This run uses the IHP SG13G2 PDK with a modified .lib file. The gates' delay, capacitance and power values were changed, so the results differ from those of the original IHP SG13G2. The other PDK files (.lef, .gds, wire RC) are unchanged.

**src/rtl/buzzer_arbiter.sv**
```systemverilog
// buzzer_arbiter: shares one tone generator among the auto-play sequencer,
// the free-play keyboard and a one-shot alert beep. Priority is
// beep > keyboard > auto. Every change of owner passes through a silent gap,
// and auto-play is told to pause its note timing while it is pre-empted.
module buzzer_arbiter #(
    parameter int unsigned NOTE_W      = 5,
    parameter int unsigned GAP_CYCLES  = 100000,
    parameter int unsigned BEEP_CYCLES = 20000000
) (
    input  logic              clk,
    input  logic              rst,
    input  logic              auto_req,
    input  logic [NOTE_W-1:0] auto_note,
    input  logic              key_req,
    input  logic [NOTE_W-1:0] key_note,
    input  logic              beep_pulse,
    input  logic [NOTE_W-1:0] beep_note,
    output logic [NOTE_W-1:0] note_out,
    output logic              note_valid,
    output logic [1:0]        owner,
    output logic              auto_pause,
    output logic              beep_busy
);

    typedef enum logic [2:0] {IDLE, GAP, S_AUTO, S_KEY, S_BEEP} state_t;

    // Owner codes double as priority ranks: a larger code wins.
    localparam logic [1:0] OWN_NONE = 2'd0;
    localparam logic [1:0] OWN_AUTO = 2'd1;
    localparam logic [1:0] OWN_KEY  = 2'd2;
    localparam logic [1:0] OWN_BEEP = 2'd3;

    // Terminal counts: the gap and the beep each last exactly N cycles.
    localparam logic [31:0] GAP_LAST  = 32'(GAP_CYCLES - 1);
    localparam logic [31:0] BEEP_LAST = 32'(BEEP_CYCLES - 1);

    state_t            state;
    state_t            next_state;
    logic [1:0]        gap_target;
    logic [1:0]        next_target;
    logic [31:0]       gap_cnt;
    logic [31:0]       beep_cnt;
    logic              beep_pending;
    logic [NOTE_W-1:0] beep_note_q;

    logic              beep_capture;
    logic              beep_req;
    logic [1:0]        winner;
    logic              target_live;
    logic [1:0]        gap_pick;
    logic [NOTE_W-1:0] beep_note_eff;

    function automatic state_t serve_state(input logic [1:0] code);
        case (code)
            OWN_AUTO: serve_state = S_AUTO;
            OWN_KEY:  serve_state = S_KEY;
            OWN_BEEP: serve_state = S_BEEP;
            default:  serve_state = IDLE;
        endcase
    endfunction

    // A new beep is accepted only while no beep is pending or sounding; a
    // pulse counts as a request in the very cycle it arrives.
    assign beep_capture  = beep_pulse && !beep_busy;
    assign beep_req      = beep_pending || beep_capture;
    assign beep_note_eff = beep_capture ? beep_note : beep_note_q;

    // Highest-priority live requester, and whether the gap target still wants the buzzer.
    always_comb begin
        // NOTE: every output of a combinational block gets a default first,
        // otherwise any path that skips an assignment infers a latch.
        winner      = OWN_NONE;
        target_live = 1'b0;
        if (beep_req)      winner = OWN_BEEP;
        else if (key_req)  winner = OWN_KEY;
        else if (auto_req) winner = OWN_AUTO;
        case (gap_target)
            OWN_AUTO: target_live = auto_req;
            OWN_KEY:  target_live = key_req;
            OWN_BEEP: target_live = beep_req;
            default:  target_live = 1'b0;
        endcase
        // Keep the target unless it dropped out or something higher arrived.
        gap_pick = (target_live && gap_target >= winner) ? gap_target : winner;
    end

    // Next-state and gap-target selection.
    always_comb begin
        next_state  = state;
        next_target = gap_target;
        case (state)
            IDLE: begin
                next_state = serve_state(winner);
            end
            S_AUTO: begin
                // A dropping auto request wins over a simultaneous arrival.
                if (!auto_req) begin
                    next_state = IDLE;
                end else if (beep_req) begin
                    next_state  = GAP;
                    next_target = OWN_BEEP;
                end else if (key_req) begin
                    next_state  = GAP;
                    next_target = OWN_KEY;
                end
            end
            S_KEY: begin
                if (beep_req) begin
                    next_state  = GAP;
                    next_target = OWN_BEEP;
                end else if (!key_req) begin
                    if (auto_req) begin
                        next_state  = GAP;
                        next_target = OWN_AUTO;
                    end else begin
                        next_state = IDLE;
                    end
                end
            end
            S_BEEP: begin
                if (beep_cnt == BEEP_LAST) begin
                    if (key_req) begin
                        next_state  = GAP;
                        next_target = OWN_KEY;
                    end else if (auto_req) begin
                        next_state  = GAP;
                        next_target = OWN_AUTO;
                    end else begin
                        next_state = IDLE;
                    end
                end
            end
            GAP: begin
                if (gap_cnt == GAP_LAST) begin
                    next_state = serve_state(gap_pick);
                end
            end
            default: begin
                next_state = IDLE;
            end
        endcase
    end

    // State, counters, beep latch and all registered outputs.
    always_ff @(posedge clk or posedge rst) begin
        // NOTE: sequential state uses non-blocking assignments so every
        // register samples the values from before this edge.
        if (rst) begin
            state        <= IDLE;
            gap_target   <= OWN_NONE;
            gap_cnt      <= '0;
            beep_cnt     <= '0;
            beep_pending <= 1'b0;
            beep_note_q  <= '0;
            note_out     <= '0;
            note_valid   <= 1'b0;
            owner        <= OWN_NONE;
            auto_pause   <= 1'b0;
            beep_busy    <= 1'b0;
        end else begin
            state      <= next_state;
            gap_target <= next_target;

            // Both counters restart on entry and hold at their terminal count.
            if (next_state == GAP && state != GAP) begin
                gap_cnt <= '0;
            end else if (state == GAP && gap_cnt != GAP_LAST) begin
                gap_cnt <= gap_cnt + 32'd1;
            end

            if (next_state == S_BEEP && state != S_BEEP) begin
                beep_cnt <= '0;
            end else if (state == S_BEEP && beep_cnt != BEEP_LAST) begin
                beep_cnt <= beep_cnt + 32'd1;
            end

            // The pending flag is consumed when the beep starts sounding.
            beep_pending <= beep_req && (next_state != S_BEEP);
            if (beep_capture) begin
                beep_note_q <= beep_note;
            end
            beep_busy  <= beep_req || (next_state == S_BEEP);
            auto_pause <= auto_req && (next_state != S_AUTO);

            note_out   <= '0;
            note_valid <= 1'b0;
            owner      <= OWN_NONE;
            case (next_state)
                S_AUTO: begin
                    note_out   <= auto_note;
                    note_valid <= 1'b1;
                    owner      <= OWN_AUTO;
                end
                S_KEY: begin
                    note_out   <= key_note;
                    note_valid <= 1'b1;
                    owner      <= OWN_KEY;
                end
                S_BEEP: begin
                    note_out   <= beep_note_eff;
                    note_valid <= 1'b1;
                    owner      <= OWN_BEEP;
                end
                default: begin
                end
            endcase
        end
    end

endmodule
```
**config.mk**
```make
export PLATFORM = ihp-sg13g2
export DESIGN_NAME = buzzer_arbiter
export DESIGN_NICKNAME = d
export VERILOG_FILES = /design/src/rtl/buzzer_arbiter.sv
export SDC_FILE = /design/constraint.sdc
export NUM_CORES = 1
export LEC_CHECK = 0
export CORE_MARGIN = 22
export CORE_UTILIZATION = 35
export CTS_BUF_LIST = sg13g2_buf_4
export CTS_CLUSTER_DIAMETER = 50
export CTS_CLUSTER_SIZE = 5
export DETAILED_ROUTE_END_ITERATION = 8
export DONT_BUFFER_PORTS = 1
export GPL_TIMING_DRIVEN = 1
export LIB_FILES = /design/modified/sg13g2_stdcell_typ_1p20V_25C.lib
export PLACE_DENSITY_LB_ADDON = 0.2
export SKIP_LAST_GASP = 1
export SLEW_MARGIN = 20
export SYNTH_ARGS = -nofsm -noshare
export SYNTH_HDL_FRONTEND = slang
export SYNTH_SLANG_ARGS = --single-unit
```
**constraint.sdc**
```tcl
create_clock -name clk -period 2.8 [get_ports clk]
set_clock_uncertainty 0.1 [all_clocks]
set_input_delay 0.56 -clock clk [delete_from_list [all_inputs] [get_ports clk]]
set_output_delay 0.56 -clock clk [all_outputs]
set_load 0.01 [all_outputs]
```
**ihp-sg13g2_excerpts/config.mk**
```make
# From ihp-sg13g2/config.mk (excerpt)
# A value set with ?= is a default, which the design's own settings replace.
export DONT_USE_CELLS += \
sg13g2_lgcp_1 \
sg13g2_sighold \
sg13g2_slgcp_1 \
sg13g2_dfrbp_2
export IO_PLACER_V ?= Metal2
export IO_PLACER_H ?= Metal3
export MIN_ROUTING_LAYER    ?= Metal2
export MAX_ROUTING_LAYER    ?= Metal5
```
**ihp-sg13g2_excerpts/tech.lef**
```lef
# From ihp-sg13g2/lef/sg13g2_tech.lef (excerpt)
LAYER Metal1
  TYPE ROUTING ;
  DIRECTION HORIZONTAL ;
  PITCH 0.42 ;
  WIDTH 0.16 ;
END Metal1
LAYER Metal2
  TYPE ROUTING ;
  DIRECTION VERTICAL ;
  PITCH 0.48 ;
  WIDTH 0.20 ;
END Metal2
LAYER Metal3
  TYPE ROUTING ;
  DIRECTION HORIZONTAL ;
  PITCH 0.42 ;
  WIDTH 0.20 ;
END Metal3
LAYER Metal4
  TYPE ROUTING ;
  DIRECTION VERTICAL ;
  PITCH 0.48 ;
  WIDTH 0.20 ;
END Metal4
LAYER Metal5
  TYPE ROUTING ;
  DIRECTION HORIZONTAL ;
  PITCH 0.42 ;
  WIDTH 0.20 ;
END Metal5
# From ihp-sg13g2/lef/sg13g2_stdcell.lef (excerpt)
SITE CoreSite
  CLASS CORE ;
  SIZE 0.48 BY 3.78 ;
END CoreSite
```
**ihp-sg13g2_excerpts/setRC.tcl**
```tcl
# From ihp-sg13g2/setRC.tcl (excerpt)
# Resistance in kohm and capacitance in pF, per um of wire. Final timing uses extracted values instead.
set_layer_rc -layer Metal2 -resistance 2.53519E-03 -capacitance 1.69121E-04
set_layer_rc -layer Metal3 -resistance 1.54329E-03 -capacitance 1.82832E-04
set_layer_rc -layer Metal4 -resistance 6.31424E-04 -capacitance 1.66454E-04
set_layer_rc -layer Metal5 -resistance 6.84051E-04 -capacitance 8.57431E-05
set_wire_rc -signal -resistance 2.07259E-03 -capacitance 1.73072E-04
set_wire_rc -clock -resistance 2.48603E-03 -capacitance 1.44812E-04
```
**ihp-sg13g2_excerpts/modified/cells.lib**
```liberty
/* modified .lib: these are not the original PDK's values */
/* Excerpt of the modified library that the flow read. Cells: for some kinds of gate, the type with
   the most total area after synthesis of run 1. Some cells of the worst setup path after layout of
   run 1 are included. Delay tables are given for some arcs of that path, cut to the rows and
   columns near its slews and loads. Where several tables fit an arc's edges, the slowest sets its
   delay; tables that set no delay on this path are left out. The other tables are samples, cut to
   their first index points. Everything else is left out. */
/* /design/modified/sg13g2_stdcell_typ_1p20V_25C.lib (modified) */
library (sg13g2_stdcell_typ_1p20V_25C) {
  delay_model : table_lookup;
  capacitive_load_unit (1,pf);
  leakage_power_unit : "1pW";
  time_unit : "1ns";
  voltage_unit : "1V";
  nom_voltage : 1.2;
  power_lut_template (POWER_7x7ds1) {
    variable_1 : input_transition_time;
    variable_2 : total_output_net_capacitance;
  }
  lu_table_template (TIMING_DELAY_7x7ds1) {
    variable_1 : input_net_transition;
    variable_2 : total_output_net_capacitance;
  }
  power_lut_template (passive_POWER_7x1ds1) {
    variable_1 : input_transition_time;
  }
  cell (sg13g2_a21o_1) {
    area : 12.7008;
    pin (X) {
      direction : "output";
      function : "((A1*A2)+B1)";
      timing () {
        related_pin : "A1";
        timing_sense : positive_unate;
        timing_type : combinational;
        when : "!B1";
        cell_rise (TIMING_DELAY_7x7ds1) {
          index_1 ("0.0966, 0.174");
          index_2 ("0.0234, 0.039");
          values ( \
            "0.230575, 0.284685", \
            "0.263227, 0.317379" \
          );
        }
      }
    }
    pin (A1) {
      direction : "input";
      capacitance : 0.00225559;
    }
    pin (A2) {
      direction : "input";
      capacitance : 0.00233009;
    }
    pin (B1) {
      direction : "input";
      capacitance : 0.00218425;
    }
  }
  cell (sg13g2_a21oi_1) {
    area : 9.072;
    cell_leakage_power : 188.887;
    pin (Y) {
      direction : "output";
      function : "!((A1*A2)+B1)";
    }
    pin (A1) {
      direction : "input";
      capacitance : 0.00250155;
    }
    pin (A2) {
      direction : "input";
      capacitance : 0.00253108;
    }
    pin (B1) {
      direction : "input";
      capacitance : 0.00238898;
    }
  }
  cell (sg13g2_and2_1) {
    area : 9.072;
    cell_leakage_power : 163.756;
    pin (X) {
      direction : "output";
      function : "(A*B)";
      timing () {
        related_pin : "A";
        timing_sense : positive_unate;
        timing_type : combinational;
        cell_rise (TIMING_DELAY_7x7ds1) {
          index_1 ("0.0186, 0.0966, 0.174");
          index_2 ("0.001, 0.0234, 0.039");
          values ( \
            "0.079557, 0.162098, 0.214542", \
            "0.118185, 0.201894, 0.254246", \
            "0.143533, 0.228234, 0.280858" \
          );
        }
      }
    }
    pin (A) {
      direction : "input";
      capacitance : 0.00246628;
    }
    pin (B) {
      direction : "input";
      capacitance : 0.00246004;
    }
  }
  cell (sg13g2_buf_1) {
    area : 7.2576;
    cell_leakage_power : 241.594;
    pin (X) {
      direction : "output";
      function : "A";
      timing () {
        related_pin : "A";
        timing_sense : positive_unate;
        timing_type : combinational;
        cell_rise (TIMING_DELAY_7x7ds1) {
          index_1 ("0.0186, 0.0966, 0.174, 0.3294");
          index_2 ("0.0234, 0.039");
          values ( \
            "0.147603, 0.20338", \
            "0.191012, 0.24688", \
            "0.218597, 0.274359", \
            "0.259461, 0.315118" \
          );
        }
      }
    }
    pin (A) {
      direction : "input";
      capacitance : 0.00235393;
    }
  }
  cell (sg13g2_dfrbpq_1) {
    area : 48.9888;
    cell_leakage_power : 1015.93;
    pin (Q) {
      direction : "output";
      function : "IQ";
      timing () {
        related_pin : "CLK";
        timing_sense : non_unate;
        timing_type : rising_edge;
        cell_fall (TIMING_DELAY_7x7ds1) {
          index_1 ("0.0186, 0.0966");
          index_2 ("0.001, 0.0234, 0.039");
          values ( \
            "0.217542, 0.294856, 0.343661", \
            "0.270571, 0.348063, 0.39706" \
          );
        }
      }
    }
    pin (CLK) {
      direction : "input";
      capacitance : 0.00202187;
      internal_power () {
        rise_power (passive_POWER_7x1ds1) {
          index_1 ("0.0186, 0.0966");
          values ( \
            "0.00961072, 0.00927463" \
          );
        }
      }
    }
    pin (D) {
      direction : "input";
      capacitance : 0.00103632;
    }
    pin (RESET_B) {
      direction : "input";
      capacitance : 0.00371326;
    }
    ff (IQ,IQN) {
      clear : "RESET_B'";
      clocked_on : "CLK";
      next_state : "D";
    }
  }
  cell (sg13g2_inv_1) {
    area : 5.4432;
    cell_leakage_power : 83.7943;
    pin (Y) {
      direction : "output";
      function : "!(A)";
      timing () {
        related_pin : "A";
        timing_sense : negative_unate;
        timing_type : combinational;
        cell_rise (TIMING_DELAY_7x7ds1) {
          index_1 ("0.0186, 0.0966");
          index_2 ("0.001, 0.0234");
          values ( \
            "0.0298188, 0.123101", \
            "0.0577584, 0.1847" \
          );
        }
      }
    }
    pin (A) {
      direction : "input";
      capacitance : 0.00260938;
    }
  }
  cell (sg13g2_mux2_1) {
    area : 18.144;
    cell_leakage_power : 566.58;
    pin (X) {
      direction : "output";
      function : "(!S*A0)+(S*A1)";
      timing () {
        related_pin : "A0";
        timing_sense : positive_unate;
        timing_type : combinational;
        cell_rise (TIMING_DELAY_7x7ds1) {
          index_1 ("0.0186, 0.0966");
          index_2 ("0.001, 0.0234");
          values ( \
            "0.115866, 0.219437", \
            "0.16795, 0.272008" \
          );
        }
      }
    }
    pin (A0) {
      direction : "input";
      capacitance : 0.00269713;
    }
    pin (A1) {
      direction : "input";
      capacitance : 0.00279807;
    }
    pin (S) {
      direction : "input";
      capacitance : 0.0048988;
    }
  }
  cell (sg13g2_nand4_1) {
    area : 10.8864;
    cell_leakage_power : 151.093;
    pin (Y) {
      direction : "output";
      function : "!(A*B*C*D)";
      timing () {
        related_pin : "D";
        timing_sense : negative_unate;
        timing_type : combinational;
        cell_fall (TIMING_DELAY_7x7ds1) {
          index_1 ("0.174, 0.3294");
          index_2 ("0.001, 0.0234");
          values ( \
            "0.17457, 0.432542", \
            "0.210436, 0.488541" \
          );
        }
      }
    }
    pin (A) {
      direction : "input";
      capacitance : 0.00221069;
    }
    pin (B) {
      direction : "input";
      capacitance : 0.00231796;
    }
    pin (C) {
      direction : "input";
      capacitance : 0.00233238;
    }
    pin (D) {
      direction : "input";
      capacitance : 0.00230949;
    }
  }
  cell (sg13g2_nor2_1) {
    area : 7.2576;
    cell_leakage_power : 127.702;
    pin (Y) {
      direction : "output";
      function : "!(A+B)";
      internal_power () {
        related_pin : "B";
        rise_power (POWER_7x7ds1) {
          index_1 ("0.0186, 0.0966");
          index_2 ("0.001, 0.0234");
          values ( \
            "0.00141704, 0.00168208", \
            "0.00136412, 0.0015214" \
          );
        }
      }
    }
    pin (A) {
      direction : "input";
      capacitance : 0.00246295;
    }
    pin (B) {
      direction : "input";
      capacitance : 0.00236444;
    }
  }
  cell (sg13g2_nor4_1) {
    area : 10.8864;
    pin (Y) {
      direction : "output";
      function : "!(A+B+C+D)";
      timing () {
        related_pin : "A";
        timing_sense : negative_unate;
        timing_type : combinational;
        cell_rise (TIMING_DELAY_7x7ds1) {
          index_1 ("0.0186, 0.0966, 0.174");
          index_2 ("0.001, 0.0234");
          values ( \
            "0.154107, 0.508861", \
            "0.187744, 0.543535", \
            "0.210156, 0.569216" \
          );
        }
      }
    }
    pin (A) {
      direction : "input";
      capacitance : 0.00241927;
    }
    pin (B) {
      direction : "input";
      capacitance : 0.00243243;
    }
    pin (C) {
      direction : "input";
      capacitance : 0.00240759;
    }
    pin (D) {
      direction : "input";
      capacitance : 0.0022944;
    }
  }
  cell (sg13g2_o21ai_1) {
    area : 9.072;
    cell_leakage_power : 153.234;
    pin (Y) {
      direction : "output";
      function : "!((A1+A2)*B1)";
      timing () {
        related_pin : "B1";
        timing_sense : negative_unate;
        timing_type : combinational;
        when : "(!A1 * A2)";
        cell_rise (TIMING_DELAY_7x7ds1) {
          index_1 ("0.0186, 0.0966, 0.174");
          index_2 ("0.001, 0.0234");
          values ( \
            "0.0251628, 0.0997085", \
            "0.0479923, 0.141366", \
            "0.0600118, 0.176112" \
          );
        }
      }
      internal_power () {
        related_pin : "B1";
        rise_power (POWER_7x7ds1) {
          index_1 ("0.0186, 0.0966, 0.174");
          index_2 ("0.001, 0.0234");
          values ( \
            "0.00160531, 0.00209212", \
            "0.00145993, 0.00186839", \
            "0.00160048, 0.00173127" \
          );
        }
      }
    }
    pin (A1) {
      direction : "input";
      capacitance : 0.00343898;
    }
    pin (A2) {
      direction : "input";
      capacitance : 0.00340741;
    }
    pin (B1) {
      direction : "input";
      capacitance : 0.00327382;
    }
  }
  cell (sg13g2_or2_1) {
    area : 9.072;
    cell_leakage_power : 165.449;
    pin (X) {
      direction : "output";
      function : "(A+B)";
    }
    pin (A) {
      direction : "input";
      capacitance : 0.00209844;
    }
    pin (B) {
      direction : "input";
      capacitance : 0.00195255;
    }
  }
  cell (sg13g2_or4_1) {
    area : 14.5152;
    pin (X) {
      direction : "output";
      function : "(A+B+C+D)";
      timing () {
        related_pin : "D";
        timing_sense : positive_unate;
        timing_type : combinational;
        cell_fall (TIMING_DELAY_7x7ds1) {
          index_1 ("0.0966, 0.174");
          index_2 ("0.001, 0.0234, 0.039");
          values ( \
            "0.161579, 0.246042, 0.286313", \
            "0.184832, 0.269682, 0.310249" \
          );
        }
      }
    }
    pin (A) {
      direction : "input";
      capacitance : 0.00219967;
    }
    pin (B) {
      direction : "input";
      capacitance : 0.00212258;
    }
    pin (C) {
      direction : "input";
      capacitance : 0.00209473;
    }
    pin (D) {
      direction : "input";
      capacitance : 0.00202495;
    }
  }
  cell (sg13g2_xnor2_1) {
    area : 14.5152;
    cell_leakage_power : 290.203;
    pin (Y) {
      direction : "output";
      function : "!(A^B)";
      timing () {
        related_pin : "A";
        timing_sense : non_unate;
        timing_type : combinational;
        cell_rise (TIMING_DELAY_7x7ds1) {
          index_1 ("0.0186, 0.0966");
          index_2 ("0.001, 0.0234");
          values ( \
            "0.0805062, 0.275894", \
            "0.121268, 0.323503" \
          );
        }
      }
    }
    pin (A) {
      direction : "input";
      capacitance : 0.00455365;
    }
    pin (B) {
      direction : "input";
      capacitance : 0.00412153;
    }
  }
}
```
The following results are with the modified .lib, not the original.
[After elaboration in Yosys (flattened, before gate mapping)]
Cells that the tools add are included.
Cells by class
  equality and inequality tests: 29
  divide/modulo/power cells: 0
  add/sub/neg operators: 2
  reductions and logical operators: 17
  multiply operators: 0
  bitwise logic cells: 0
  magnitude comparators: 1
  multiplexer cells: 34
  shift operators: 0
Operators with widths (number)
  32-bit two-way mux: 4
  32-bit by 1-bit adder with 32-bit output (second input constant): 2
  32-bit by 17-bit equality test with 1-bit output (second input constant): 1
  32-bit by 25-bit equality test with 1-bit output (second input constant): 1
  32-bit by 17-bit inequality test with 1-bit output (second input constant): 1
  32-bit by 25-bit inequality test with 1-bit output (second input constant): 1
  2-bit two-way mux: 11
  3-bit two-way mux: 7
  3-bit case mux with 3 select lines: 2
  3-bit case mux with 5 select lines: 1
  5-bit case mux with 3 select lines: 1
  2-bit equality test (second input constant): 6
  3-bit by 2-bit equality test with 1-bit output (second input constant): 4
  3-bit inequality test (second input constant): 4
  2-bit case mux with 3 select lines: 2
  1-bit logical AND: 8
  2-bit by 1-bit equality test with 1-bit output (second input constant): 3
  3-bit by 1-bit equality test with 1-bit output (second input constant): 2
  3-bit equality test (second input constant): 2
  5-bit two-way mux: 1
  5-bit AND reduction: 1
  1-bit two-way mux: 4
  2-bit inequality test (second input constant): 2
  2-bit nonzero test: 2
  9 further kinds: 10
Storage, ports and cells
  bits in registers: 85
  memories: 0
  latch bits: 0
  memory bits (writable): 0
  logic and storage cells: 94
  bits of input ports: 20
  ROM bits: 0
  output and inout port bits: 10

[Longest topological paths before layout]
Gate-level depths: netlist of run 1.
  depth in word-level cells: 14
  depth in mapped cells: 12
  gate-level depth less buffers: 7

[Least setup slack after synthesis of run 1]
No wires, ideal clock.
  path type: input port to flip-flop
  from: input port beep_pulse
  to: register gap_cnt[19]
  slack: 550 ps
  required time: 2519 ps
  library setup time: 181 ps
  stages: 11
  data arrival time: 1969 ps
  buffers on the path: 4
  cell sequence: nor2b_1 > buf_2 > nor2_1 > a221oi_1 > a22oi_1 > a21o_1 > buf_8 > or2_1 > buf_4 > buf_8 > o21ai_1
Between the ends
  longest elaborated chain between the ends: 13
  elaborated cells on any way between the ends: 24
  those cells by class: order compare: 1; eq/ne: 7; mux: 11; reduce/logical: 5
Ends and longest elaborated chain
  start: declaration: line 16  | input logic beep_pulse,
  1-bit logical AND (*): line 64  | assign beep_capture = beep_pulse && !beep_busy;
  1-bit logical OR (*): line 65  | assign beep_req = beep_pending || beep_capture;
  2-bit two-way mux: line 74  | if (beep_req) winner = OWN_BEEP;
  2-bit >= comparator: line 84  | gap_pick = (target_live && gap_target >= winner) ? gap_target : winner;
  1-bit logical AND: line 84
  2-bit two-way mux: line 84
  2-bit equality test / 2-bit by 1-bit equality test with 1-bit output (equally long branches): line 54  | case (code)
  3-bit case mux with 3 select lines: line 54
  3-bit two-way mux: line 134  | if (gap_cnt == GAP_LAST) begin
  3-bit case mux with 5 select lines (*): line 91  | case (state)
  3-bit by 1-bit equality test with 1-bit output (*): line 165  | if (next_state == GAP && state != GAP) begin
  1-bit logical AND (*): line 165
  32-bit two-way mux / 2-bit nonzero test (equally long branches)
  end signal: assignment: line 168  | gap_cnt <= gap_cnt + 32'd1;
  end: declaration: line 41  | logic [31:0] gap_cnt;
Mark *: on every way between the ends. The rest lies on a longest branch, timed or not.
A chain may end at the register's enable or synchronous reset.

[Worst setup path in the final report of run 1]
  from: register gap_cnt[26]
  to: register gap_cnt[22]
Between the ends
  longest elaborated chain between the ends: 6
  elaborated cells on any way between the ends: 9
  those cells by class: eq/ne: 3; mux: 3; reduce/logical: 3
Ends and longest elaborated chain (line)
  32-bit by 17-bit equality test with 1-bit output: 134
  3-bit two-way mux: 134
  3-bit case mux with 5 select lines: 91
  3-bit by 1-bit equality test with 1-bit output: 165
  1-bit logical AND: 165
  32-bit two-way mux / 2-bit nonzero test (equally long branches)
Several ways; a longest one is shown, not always the timed one.

[Use of the excerpt's cells after synthesis of run 1]
Instances and area
  dfrbpq_1: number 83, total area 4066.1 µm²
  o21ai_1: number 61, total area 553.4 µm²
  nor2_1: number 59, total area 428.2 µm²
  xnor2_1: number 18, total area 261.3 µm²
  nand4_1: number 20, total area 217.7 µm²
  and2_1: number 20, total area 181.4 µm²
  a21oi_1: number 16, total area 145.2 µm²
  buf_1: number 20, total area 145.2 µm²
  nor4_1: number 13, total area 141.5 µm²
  a21o_1: number 10, total area 127.0 µm²
  inv_1: number 19, total area 103.4 µm²
  mux2_1: number 5, total area 90.7 µm²
  or2_1: number 8, total area 72.6 µm²
  or4_1: number 2, total area 29.0 µm²
  types not in the excerpt (19): number 141, total area 1600.0 µm²
  total: number 495, total area 8162.7 µm²

[Cell delays on the worst setup path of the routed design of run 1]
Extracted parasitics: loads include the wires, and delays are computed at the effective capacitance, not at the whole load.
Launch
  path type: flip-flop to flip-flop
  clock arrival at the launching flip-flop: 0.3908 ns
Arcs
  dfrbpq_1: timing arc CLK to Q, edge in and out rise to fall, wire delay to the input 0.0000 ns, input transition 0.0586 ns, output load 0.0262 pF, arc delay 0.3308 ns
  nor4_1: timing arc A to Y, edge in and out fall to rise, wire delay to the input 0.0004 ns, input transition 0.1215 ns, output load 0.0101 pF, arc delay 0.3394 ns
  nand4_1: timing arc D to Y, edge in and out rise to fall, wire delay to the input 0.0002 ns, input transition 0.2985 ns, output load 0.0046 pF, arc delay 0.2471 ns
  or4_1: timing arc D to X, edge in and out fall to fall, wire delay to the input 0.0000 ns, input transition 0.1424 ns, output load 0.0164 pF, arc delay 0.2333 ns
  o21ai_1: timing arc A1 to Y, edge in and out fall to rise, wire delay to the input 0.0003 ns, input transition 0.0851 ns, output load 0.0100 pF, arc delay 0.1491 ns
  a21o_1: timing arc A1 to X, edge in and out rise to rise, wire delay to the input 0.0000 ns, input transition 0.1313 ns, output load 0.0338 pF, arc delay 0.2809 ns
  buf_1: timing arc A to X, edge in and out rise to rise, wire delay to the input 0.0001 ns, input transition 0.1791 ns, output load 0.0260 pF, arc delay 0.2292 ns
  buf_1: timing arc A to X, edge in and out rise to rise, wire delay to the input 0.0004 ns, input transition 0.1446 ns, output load 0.0343 pF, arc delay 0.2467 ns
  o21ai_1: timing arc A1 to Y, edge in and out rise to fall, wire delay to the input 0.0005 ns, input transition 0.1863 ns, output load 0.0056 pF, arc delay 0.1112 ns
  o21ai_1: timing arc B1 to Y, edge in and out fall to rise, wire delay to the input 0.0000 ns, input transition 0.0662 ns, output load 0.0023 pF, arc delay 0.0440 ns
At the end point
  data arrival time: 2.6046 ns
  required time: 2.9155 ns
  slack: 0.3109 ns

The following results are with the modified .lib, not the original.
==> results of run 1 <==
==> per-layer routing <==
metal | routed length (um) | global-route usage | share of wire
Metal3 | 6740 | 0.0861 | 0.49
Metal5 | 0 | 0 | 0
Metal4 | 131 | 0 | 0.0095
Metal2 | 6870 | 0.115 | 0.50
==> worst min-delay path by stage <==
stage                                  startpoint                      end  slack (ps)  cells past startpoint
final                                    auto_req     auto_pause$_DFF_PP0_         170                      1
after global routing                     auto_req     auto_pause$_DFF_PP0_         100                      1
after detailed placement  gap_cnt[12]$_DFFE_PP0P_  gap_cnt[12]$_DFFE_PP0P_         300                      2
after floorplan           gap_cnt[10]$_DFFE_PP0P_  gap_cnt[10]$_DFFE_PP0P_         260                      2
after global placement    gap_cnt[10]$_DFFE_PP0P_  gap_cnt[10]$_DFFE_PP0P_         280                      2
after CTS                                auto_req     auto_pause$_DFF_PP0_         150                      1
==> power by group <==
group          switching [W]  internal [W]  total [W]
combinational       0.000416      0.000187   0.000603
clock               0.000249      0.000229   0.000480
sequential         0.0000831       0.00159    0.00168
total               0.000748       0.00201    0.00276
==> area by class of cell <==
type                    count  area share
flip-flops and latches     83       0.484
multi-input cells         357       0.430
repair buffers             41      0.0357
clock buffers              17      0.0294
inverters                  19      0.0123
clock inverters            13     0.00843
==> state kept, by name, indices dropped and copies added (netlist names) <==
register      cells
auto_pause        1
beep_busy         1
beep_cnt         32
beep_note_q       5
beep_pending      1
gap_cnt          32
note_out          5
note_valid        1
owner             2
state             3
==> Yosys cell counts, types with 13 or more instances <==
| cell type | n |
|---|---|
| a21oi_1 | 16 |
| and2_1 | 20 |
| buf_1 | 20 |
| dfrbpq_1 | 83 |
| inv_1 | 19 |
| nand2_1 | 22 |
| nand2b_1 | 14 |
| nand3_1 | 21 |
| nand3b_1 | 13 |
| nand4_1 | 20 |
| nor2_1 | 59 |
| nor4_1 | 13 |
| o21ai_1 | 61 |
| xnor2_1 | 18 |
| xor2_1 | 14 |
==> per-stage QoR <==
step                instances  setup WS, ps
CTS                       530           287
detailed placement        500           212
global route              530          78.2
floorplan                 495           211
global placement          500           323
finish                    530           311
==> cells by family (layout without fill, tap and decap cells) <==
group                  after synthesis  after routing  share of synthesized area
XOR/XNOR                            32             32                     0.0569
multiplexers                         5              5                     0.0111
AO/OA/AOI/OAI                       95             95                      0.112
AND/OR/NAND/NOR                    225            225                      0.262
flip-flops                          83             83                      0.498
buffers and inverters               55             90                     0.0596
==> impl_metrics.ini, run 1 <==
[outcome]
status = finished with violations
violations = fanout limit

[timing]
achievable-frequency_mhz = 402
final-max-slew-violation-count = 0
setup_tns_ps = 0
min_period_ps = 2490
pins_over_their_fanout_limit = 1
setup_viols_final = 0
rsz0062_at_grt = false
timing.max_slew.rel_slack = 0.817
finalCritPeriodShare = 0.889
fin_hold_ws_ps = 170
final_hold_viol_count = 0
tightest_slew_ps = 460

[yosys]
syn_nets = 515
seq_area_frac_synth = 0.498
mappedNetlistArea_um2 = 8160
library_cells_used_by_synthesis = 33
synth.top_cells.by_area = dfrbpq_1 50%, o21ai_1 6.8%, nor2_1 5.2%
synth_ff_type = dfrbpq_1
yosysWarningCount = 1
post-synth-top-area-cell = dfrbpq_1
postSynthRegisterBits = 83
synth_largest_type_area_fraction = 0.498
synthesis.area_per_instance_um2 = 16.5
cells_after_synthesis = 495

[clock_network]
clock_sinks = 83
clk_root_buffer_cell = buf_4
h-tree-depth = 4
cts_post_setup_buffers_inserted = 0
worst_setup_hold_path_clk_slew_ps = 60
cts.hold.buffers_added = 0
clk_latency_ps = 400
numCtsBuffers = 17
cts_buffer_depth = 2
ctsResizeCount = 0
clock_tree_from_tritoncts = built

[placed_design]
detailed_place.area_um2 = 8080
gp_routability_congestion = 0.531
hpwl_mm = 10.2
io_buffer_count = 0

[critical_path]
critical_path.cell_chain = nor4_1 -> nand4_1 -> or4_1 -> o21ai_1 -> a21o_1 -> buf_1 -> buf_1 -> o21ai_1 -> o21ai_1
cpLargestDelayFamily = simple AND/OR/NAND/NOR gates
worst_r2r_startpoint = gap_cnt[26]$_DFFE_PP0P_
cp_num_cells = 9
cp_data_required_time_ps = 2920
worst_r2r_endpoint = gap_cnt[22]$_DFFE_PP0P_
ff2ff_path_depth = 9
critical-path-slowest-cell = nor4_1
crit_path_max_fanout = 8
worst_setup_path_start_kind = flip-flop
worst-r2r-setup-slack_ps = 310
critical_path_class = reg2reg
critical_path.endpoint = gap_cnt[22]$_DFFE_PP0P_
critPathCaptureType = flip-flop
timing.critical_path.mode_cell = o21ai_1
worstSetupStartpoint = gap_cnt[26]$_DFFE_PP0P_
arrival_ps = 2600
worst_path_largest_cell_delay_ps = 340
critPathBufInv = 2

[global_route]
grt_pass1_wl_mm = 22.5
grt_start_max_net_pins = 17
overflow_left_after_global_routing = 0
grt_pass1_vias = 3607
globalRouteTotalUtil = 0.0495
antenna_violations_before_repair = 0

[floorplan]
dieArea_um2 = 38700
n_tap_cell = 0
die_y_um = 197
die_width_um = 197
core_region_area_um2 = 23100
core.rowCount = 40
floorplan.initialDensity = 0.354
floorplan.io_pins = 30

[run]
maxCapViolations = 0

[power_and_ir_drop]
p_leak_nw = 1840
vdd_ir_drop_max_v = 0.00396
power-per-cell-area_nw_per_um2 = 328
power.total_w = 0.00276

[finish]
final_cell_area_um2 = 8400
inserted_diodes = 0
final-seq-area_um2 = 4070
layout.cells.most_common = dfrbpq_1
post_route_cells_drive_above_1_share = 0.0491
utilization = 0.364
fill_cell_instance_count_of_the_final_layout = 1475
finalNetCount = 539
areaGrowthSynthToFinish_pct = 2.87
multi_input_comb_area_um2 = 3610
most_used_cells_in_the_layout_excluding_fill_and_tap_cells = 83 x dfrbpq_1, 61 x o21ai_1, 59 x nor2_1

[routing]
via_count = 3490
routedWlPerCell_um = 25.9
ant_nets = 0
drt_pass_1_iters = 4
dr.first_iter.drc_count = 166
drt_drc_violations_left = 0
totalWireLength_mm = 13.7
drt-vias-per-instance = 6.58

[min_path]
min_path_type = in2reg
No activity file was read; power rests on OpenSTA's default activity.
==> inputs of run 2 (changes only) <==
==> constraint.sdc (replaced) <==
create_clock -name clk -period 2.8 [get_ports clk]
set_clock_uncertainty 0.1 [all_clocks]
set_input_delay 0.14 -clock clk [delete_from_list [all_inputs] [get_ports clk]]
set_output_delay 0.14 -clock clk [all_outputs]
set_load 0.01 [all_outputs]
The following results are with the modified .lib, not the original.
==> run 2 against run 1 <==
The flow still finishes with violations (fanout limit). Global-route usage up 0.050 points. Sequential share of layout area is 1.5 points lower. Sequential power barely moved. Cell count is 2.8% higher. Via count up 1.9%. Maximum frequency decreased by 2.6%. Critical path type unchanged.
==> impl_metrics.ini, run 2 (same netlist as run 1, synthesis figures left out) <==
[outcome]
status = finished with violations
violations = fanout limit

[finish]
finalNetCount = 554
fill_cell_instance_count_of_the_final_layout = 1454
areaGrowthSynthToFinish_pct = 6.22
post_route_cells_drive_above_1_share = 0.0550
utilization = 0.376
inserted_diodes = 0
fin_cells = 545
most_used_cells_in_the_layout_excluding_fill_and_tap_cells = 82 x dfrbpq_1, 61 x o21ai_1, 59 x nor2_1
layout.cells.most_common = dfrbpq_1
biggest_registers_after_layout = beep_cnt x32, gap_cnt x32

[floorplan]
core.rowCount = 40
dieArea_um2 = 38700
floorplan.io_pins = 30
die_y_um = 197
n_tap_cell = 0
floorplan.initialDensity = 0.354
core_region_area_um2 = 23100
die_width_um = 197

[critical_path]
critical_path.endpoint = gap_cnt[22]$_DFFE_PP0P_
worst_r2r_endpoint = gap_cnt[22]$_DFFE_PP0P_
ff2ff_path_depth = 10
cp_data_required_time_ps = 2930
worst_path_largest_cell_delay_ps = 310
worst_setup_path_start_kind = flip-flop
worstSetupStartpoint = beep_cnt[25]$_DFFE_PP0P_
worst-r2r-setup-slack_ps = 240
critPathCaptureType = flip-flop
critical_path.cell_chain = nor4_1 -> nand4_1 -> nor4_2 -> buf_1 -> a22oi_1 -> a21o_1 -> buf_1 -> buf_1 -> o21ai_1 -> o21ai_1
crit_path_max_fanout = 8
critical_path_class = reg2reg
timing.critical_path.mode_cell = buf_1
worst_r2r_startpoint = beep_cnt[25]$_DFFE_PP0P_
critical-path-slowest-cell = dfrbpq_1
arrival_ps = 2680

[timing]
fin_hold_ws_ps = 78.4
setup_tns_ps = 0
final_hold_viol_count = 0
setup_viols_final = 0
rsz0062_at_grt = false
final-max-slew-violation-count = 0
finalCritPeriodShare = 0.913
pins_over_their_fanout_limit = 1
timing.max_slew.rel_slack = 0.848
achievable-frequency_mhz = 391
finalWorstSetupSlack_ps = 245
min_period_ps = 2560
tightest_slew_ps = 382

[global_route]
grt_start_max_net_pins = 17
global_routing_metal3_resource_utilization = 0.0847
grt.busiest_layer = Metal2
globalRouteTotalUtil = 0.0500
grt_pass1_vias = 3644
overflow_left_after_global_routing = 0
grtUsagemetal2 = 0.119
grt_pass1_wl_mm = 22.7
antenna_violations_before_repair = 0
grt_util_metal4 = 0.000346

[routing]
dr.first_iter.drc_count = 160
drt_pass_1_iters = 5
routedWlPerCell_um = 25.7
totalWireLength_mm = 14.0
ant_nets = 0
via_count = 3558
drt_drc_violations_left = 0
drt-vias-per-instance = 6.53

[min_path]
min_path_type = in2reg

[power_and_ir_drop]
power-per-cell-area_nw_per_um2 = 328
p_leak_nw = 1830
vdd_ir_drop_max_v = 0.00272

[placed_design]
gp_routability_congestion = 0.530
io_buffer_count = 0
placed_instances = 496
place_worst_setup_slack_ps = 260
hpwl_mm = 10.3

[clock_network]
clock_sinks = 83
clk_root_buffer_cell = buf_4
worst_setup_hold_path_clk_slew_ps = 60
clock_tree_from_tritoncts = built
clk_latency_ps = 390
numCtsBuffers = 17
cts_buffer_depth = 2
h-tree-depth = 4

[run]
maxCapViolations = 0
[run 2: changes by cell type in the layout (fill, tap and decap cells not counted), sizes merged]
| cell | change |
|---|---|
| buf | -1 |
| dlygate4sd3 | +16 |
[run 2: per-stage QoR]
step	total power [W]	area (um2)
detailed placement	0.00230	8050
CTS	0.00285	8630
floorplan	0.00218	8160
finish	0.00285	8670
global route	0.00302	8670
global placement	0.00230	8050
[run 2: cell type report]
cell class	instances	area [um2]	share of cell area
flip-flops and latches	83	4070	0.469
multi-input cells	357	3620	0.417
repair buffers	56	566	0.0653
clock buffers	17	247	0.0285
inverters	19	103	0.0119
clock inverters	13	70.8	0.00816
[run 2: worst min path at each step]
stage,startpoint,depth (start not counted),slack [ps],to
6_report,key_req,3,80,state[0]$_DFF_PP0_
2_1_floorplan,auto_req,1,150,auto_pause$_DFF_PP0_
3_5_place_dp,auto_req,1,150,auto_pause$_DFF_PP0_
3_3_place_gp,auto_req,1,150,auto_pause$_DFF_PP0_
5_1_grt,key_req,3,80,state[0]$_DFF_PP0_
4_1_cts,key_req,3,120,state[0]$_DFF_PP0_
[run 2: what timing repair did]
action,CTS,global route
setup endpoints to repair,0,6
setup buffers,0,3
hold endpoints to repair,11,0
gates resized for setup,0,5
hold buffers,16,0
[run 2: routing by layer]
| metal | routed length, um | part of all wire |
|---|---|---|
| Metal5 | 4 | 0.00029 |
| Metal4 | 228 | 0.016 |
| Metal3 | 6590 | 0.47 |
| Metal2 | 7160 | 0.51 |
[run 2: power breakdown]
part | internal (W) | switching, W | total (W)
Sequential | 0.00159 | 0.0000835 | 0.00168
Clock | 0.000229 | 0.000247 | 0.000478
Combinational | 0.000259 | 0.000433 | 0.000692
[run 2: critical path, delay by kind of cell, from the launching register on]
family | cells | cell delay [ps]
AOI/OAI and AO/OA | 4 | 650
buffers and inverters | 3 | 640
DFF | 1 | 310
and+or+nand+nor | 3 | 700
==> inputs of run 3 (changes only) <==
--- a/config.mk
+++ b/config.mk
@@ -6,7 +6,7 @@
 export NUM_CORES = 1
 export LEC_CHECK = 0
 export CORE_MARGIN = 22
-export CORE_UTILIZATION = 35
+export CORE_UTILIZATION = 55
 export CTS_BUF_LIST = sg13g2_buf_4
 export CTS_CLUSTER_DIAMETER = 50
 export CTS_CLUSTER_SIZE = 5
@@ -14,7 +14,7 @@
 export DONT_BUFFER_PORTS = 1
 export GPL_TIMING_DRIVEN = 1
 export LIB_FILES = /design/modified/sg13g2_stdcell_typ_1p20V_25C.lib
-export PLACE_DENSITY_LB_ADDON = 0.2
+export PLACE_DENSITY = 0.73
 export SKIP_LAST_GASP = 1
 export SLEW_MARGIN = 20
 export SYNTH_ARGS = -nofsm -noshare
The following results are with the modified .lib, not the original.
==> run 3 against run 2 <==
The flow still finishes with violations (fanout limit). Sequential share of layout area up 0.12 points. Final area fell by 0.29%. Global-route usage is 1.7 points higher. Cell count fell by 0.55%. Hold slack improved by 91 ps. Non-clock buffer count is 3 lower. Utilization up 21 points. Largest power group unchanged. Count of clock-buffer cells in the layout stayed put. Register-to-register slack worse by 50 ps. Critical path depth fell by 1. Clock power hardly changed. Maximum frequency down 2.1%.
==> impl_metrics.ini, run 3 (same netlist as run 1, synthesis figures left out) <==
[finish]
most_used_cells_in_the_layout_excluding_fill_and_tap_cells = 83 x dfrbpq_1, 61 x o21ai_1, 59 x nor2_1
fill_cell_instance_count_of_the_final_layout = 760
areaGrowthSynthToFinish_pct = 5.91
inserted_diodes = 0
finalNetCount = 551
biggest_registers_after_layout = beep_cnt x32, gap_cnt x32
post_route_cells_drive_above_1_share = 0.0517
layout.cells.most_common = dfrbpq_1

[routing]
drt_drc_violations_left = 0
metal3_length_mm = 6.22
via_count = 3610
drt_pass_1_iters = 4
drt-metal2-wl_mm = 6.93
dr.first_iter.drc_count = 226
drt-vias-per-instance = 6.66
totalWireLength_mm = 13.4
ant_nets = 0
metal4RoutedLength_um = 218
routedWlPerCell_um = 24.7

[min_path]
start_point_of_the_worst_min_delay_path = key_req
min_path_type = in2reg

[floorplan]
n_tap_cell = 0
floorplan.initialDensity = 0.556
core_region_area_um2 = 14700
core.rowCount = 32
die_width_um = 166
floorplan.io_pins = 30
die_y_um = 166
dieArea_um2 = 27500

[global_route]
grt_pass1_vias = 3689
globalRouteTotalUtil = 0.0673
overflow_left_after_global_routing = 0
antenna_violations_before_repair = 0
grt_pass1_wl_mm = 22.2
grt_start_max_net_pins = 17

[timing]
final-max-slew-violation-count = 0
finalWorstSetupSlack_ps = 191
final_hold_viol_count = 0
pins_over_their_fanout_limit = 1
rsz0062_at_grt = false
min_period_ps = 2610
achievable-frequency_mhz = 383
setup_tns_ps = 0
timing.max_slew.rel_slack = 0.838
finalCritPeriodShare = 0.932
setup_viols_final = 0
tightest_slew_ps = 406

[outcome]
violations = fanout limit
status = finished with violations

[clock_network]
h-tree-depth = 4
clock_tree_from_tritoncts = built
numCtsBuffers = 17
clk_latency_ps = 380
worst_setup_hold_path_clk_slew_ps = 60
cts_buffer_depth = 2
clock_sinks = 83
clk_root_buffer_cell = buf_4

[critical_path]
crit_path_max_fanout = 8
critical_path_class = reg2reg
worst_setup_path_start_kind = flip-flop
cp_data_required_time_ps = 2920
worst_r2r_startpoint = gap_cnt[1]$_DFFE_PP0P_
critPathCaptureType = flip-flop
arrival_ps = 2730
worstSetupStartpoint = gap_cnt[1]$_DFFE_PP0P_

[placed_design]
gp_routability_congestion = 0.532
place_worst_setup_slack_ps = 391
hpwl_mm = 9.56
io_buffer_count = 0

[power_and_ir_drop]
power-per-cell-area_nw_per_um2 = 329
p_leak_nw = 809
vdd_ir_drop_max_v = 0.0127

[run]
maxCapViolations = 0
run 3: power breakdown:
part	internal [W]	switching, W	total, W
Sequential	0.00159	0.0000880	0.00168
Combinational	0.000250	0.000429	0.000680
Clock	0.000229	0.000251	0.000480
run 3: cell type report:
type	count	area, um2	share of cell area
Timing Repair Buffer	53	530	0.0613
Multi-Input combinational cell	357	3630	0.420
Clock buffer	17	247	0.0285
Inverter	19	103	0.0120
Sequential cell	83	4070	0.470
Clock inverter	13	70.8	0.00818
run 3: repair_timing:
action / CTS / global route
endpoints found under the setup margin: 0 / 5
resized for setup: 0 / 3
hold endpoints to repair: 11 / 0
hold buffers: 16 / 0
setup buffers: 0 / 0
run 3: final timing paths:
kind	depth (start not counted)	to	slack, ps
worst max register to register	9	note_out[2]$_DFF_PP0_	190
min in group asynchronous	2	state[2]$_DFF_PP0_	180
max in group asynchronous	3	beep_cnt[29]$_DFFE_PP0P_	1990
worst min-delay path	3	state[0]$_DFF_PP0_	170
worst max-delay path	9	note_out[2]$_DFF_PP0_	190
worst min register to register	2	gap_cnt[10]$_DFFE_PP0P_	310
run 3: metrics by stage:
step	hold slack, ps	total power (W)	util	instances	instance area, um2
final	169	0.00284	0.589	542	8650
after global routing	143	0.00300	0.589	542	8650
after global placement	157	0.00227	0.548	496	8050
after detailed placement	157	0.00230	0.548	496	8050
after CTS	139	0.00284	0.587	542	8630
after floorplan	151	0.00218	-	495	8160
run 3: routing by layer:
metal	vias to the layer above	GRT usage	part of all wire
Metal1	1859	-	-
Metal2	1693	0.167	0.52
Metal3	56	0.109	0.46
Metal4	2	0	0.016
Metal5	-	0	0.00015
run 3: worst max-delay path, stage by stage (launching register included):
cell	delay, ps
dfrbpq_1	340
and4_1	270
nand3b_1	180
or4_1	280
a21oi_2	160
nand2b_1	160
buf_1	220
a22oi_1	170
o21ai_1	60
dlygate4sd3_1	520
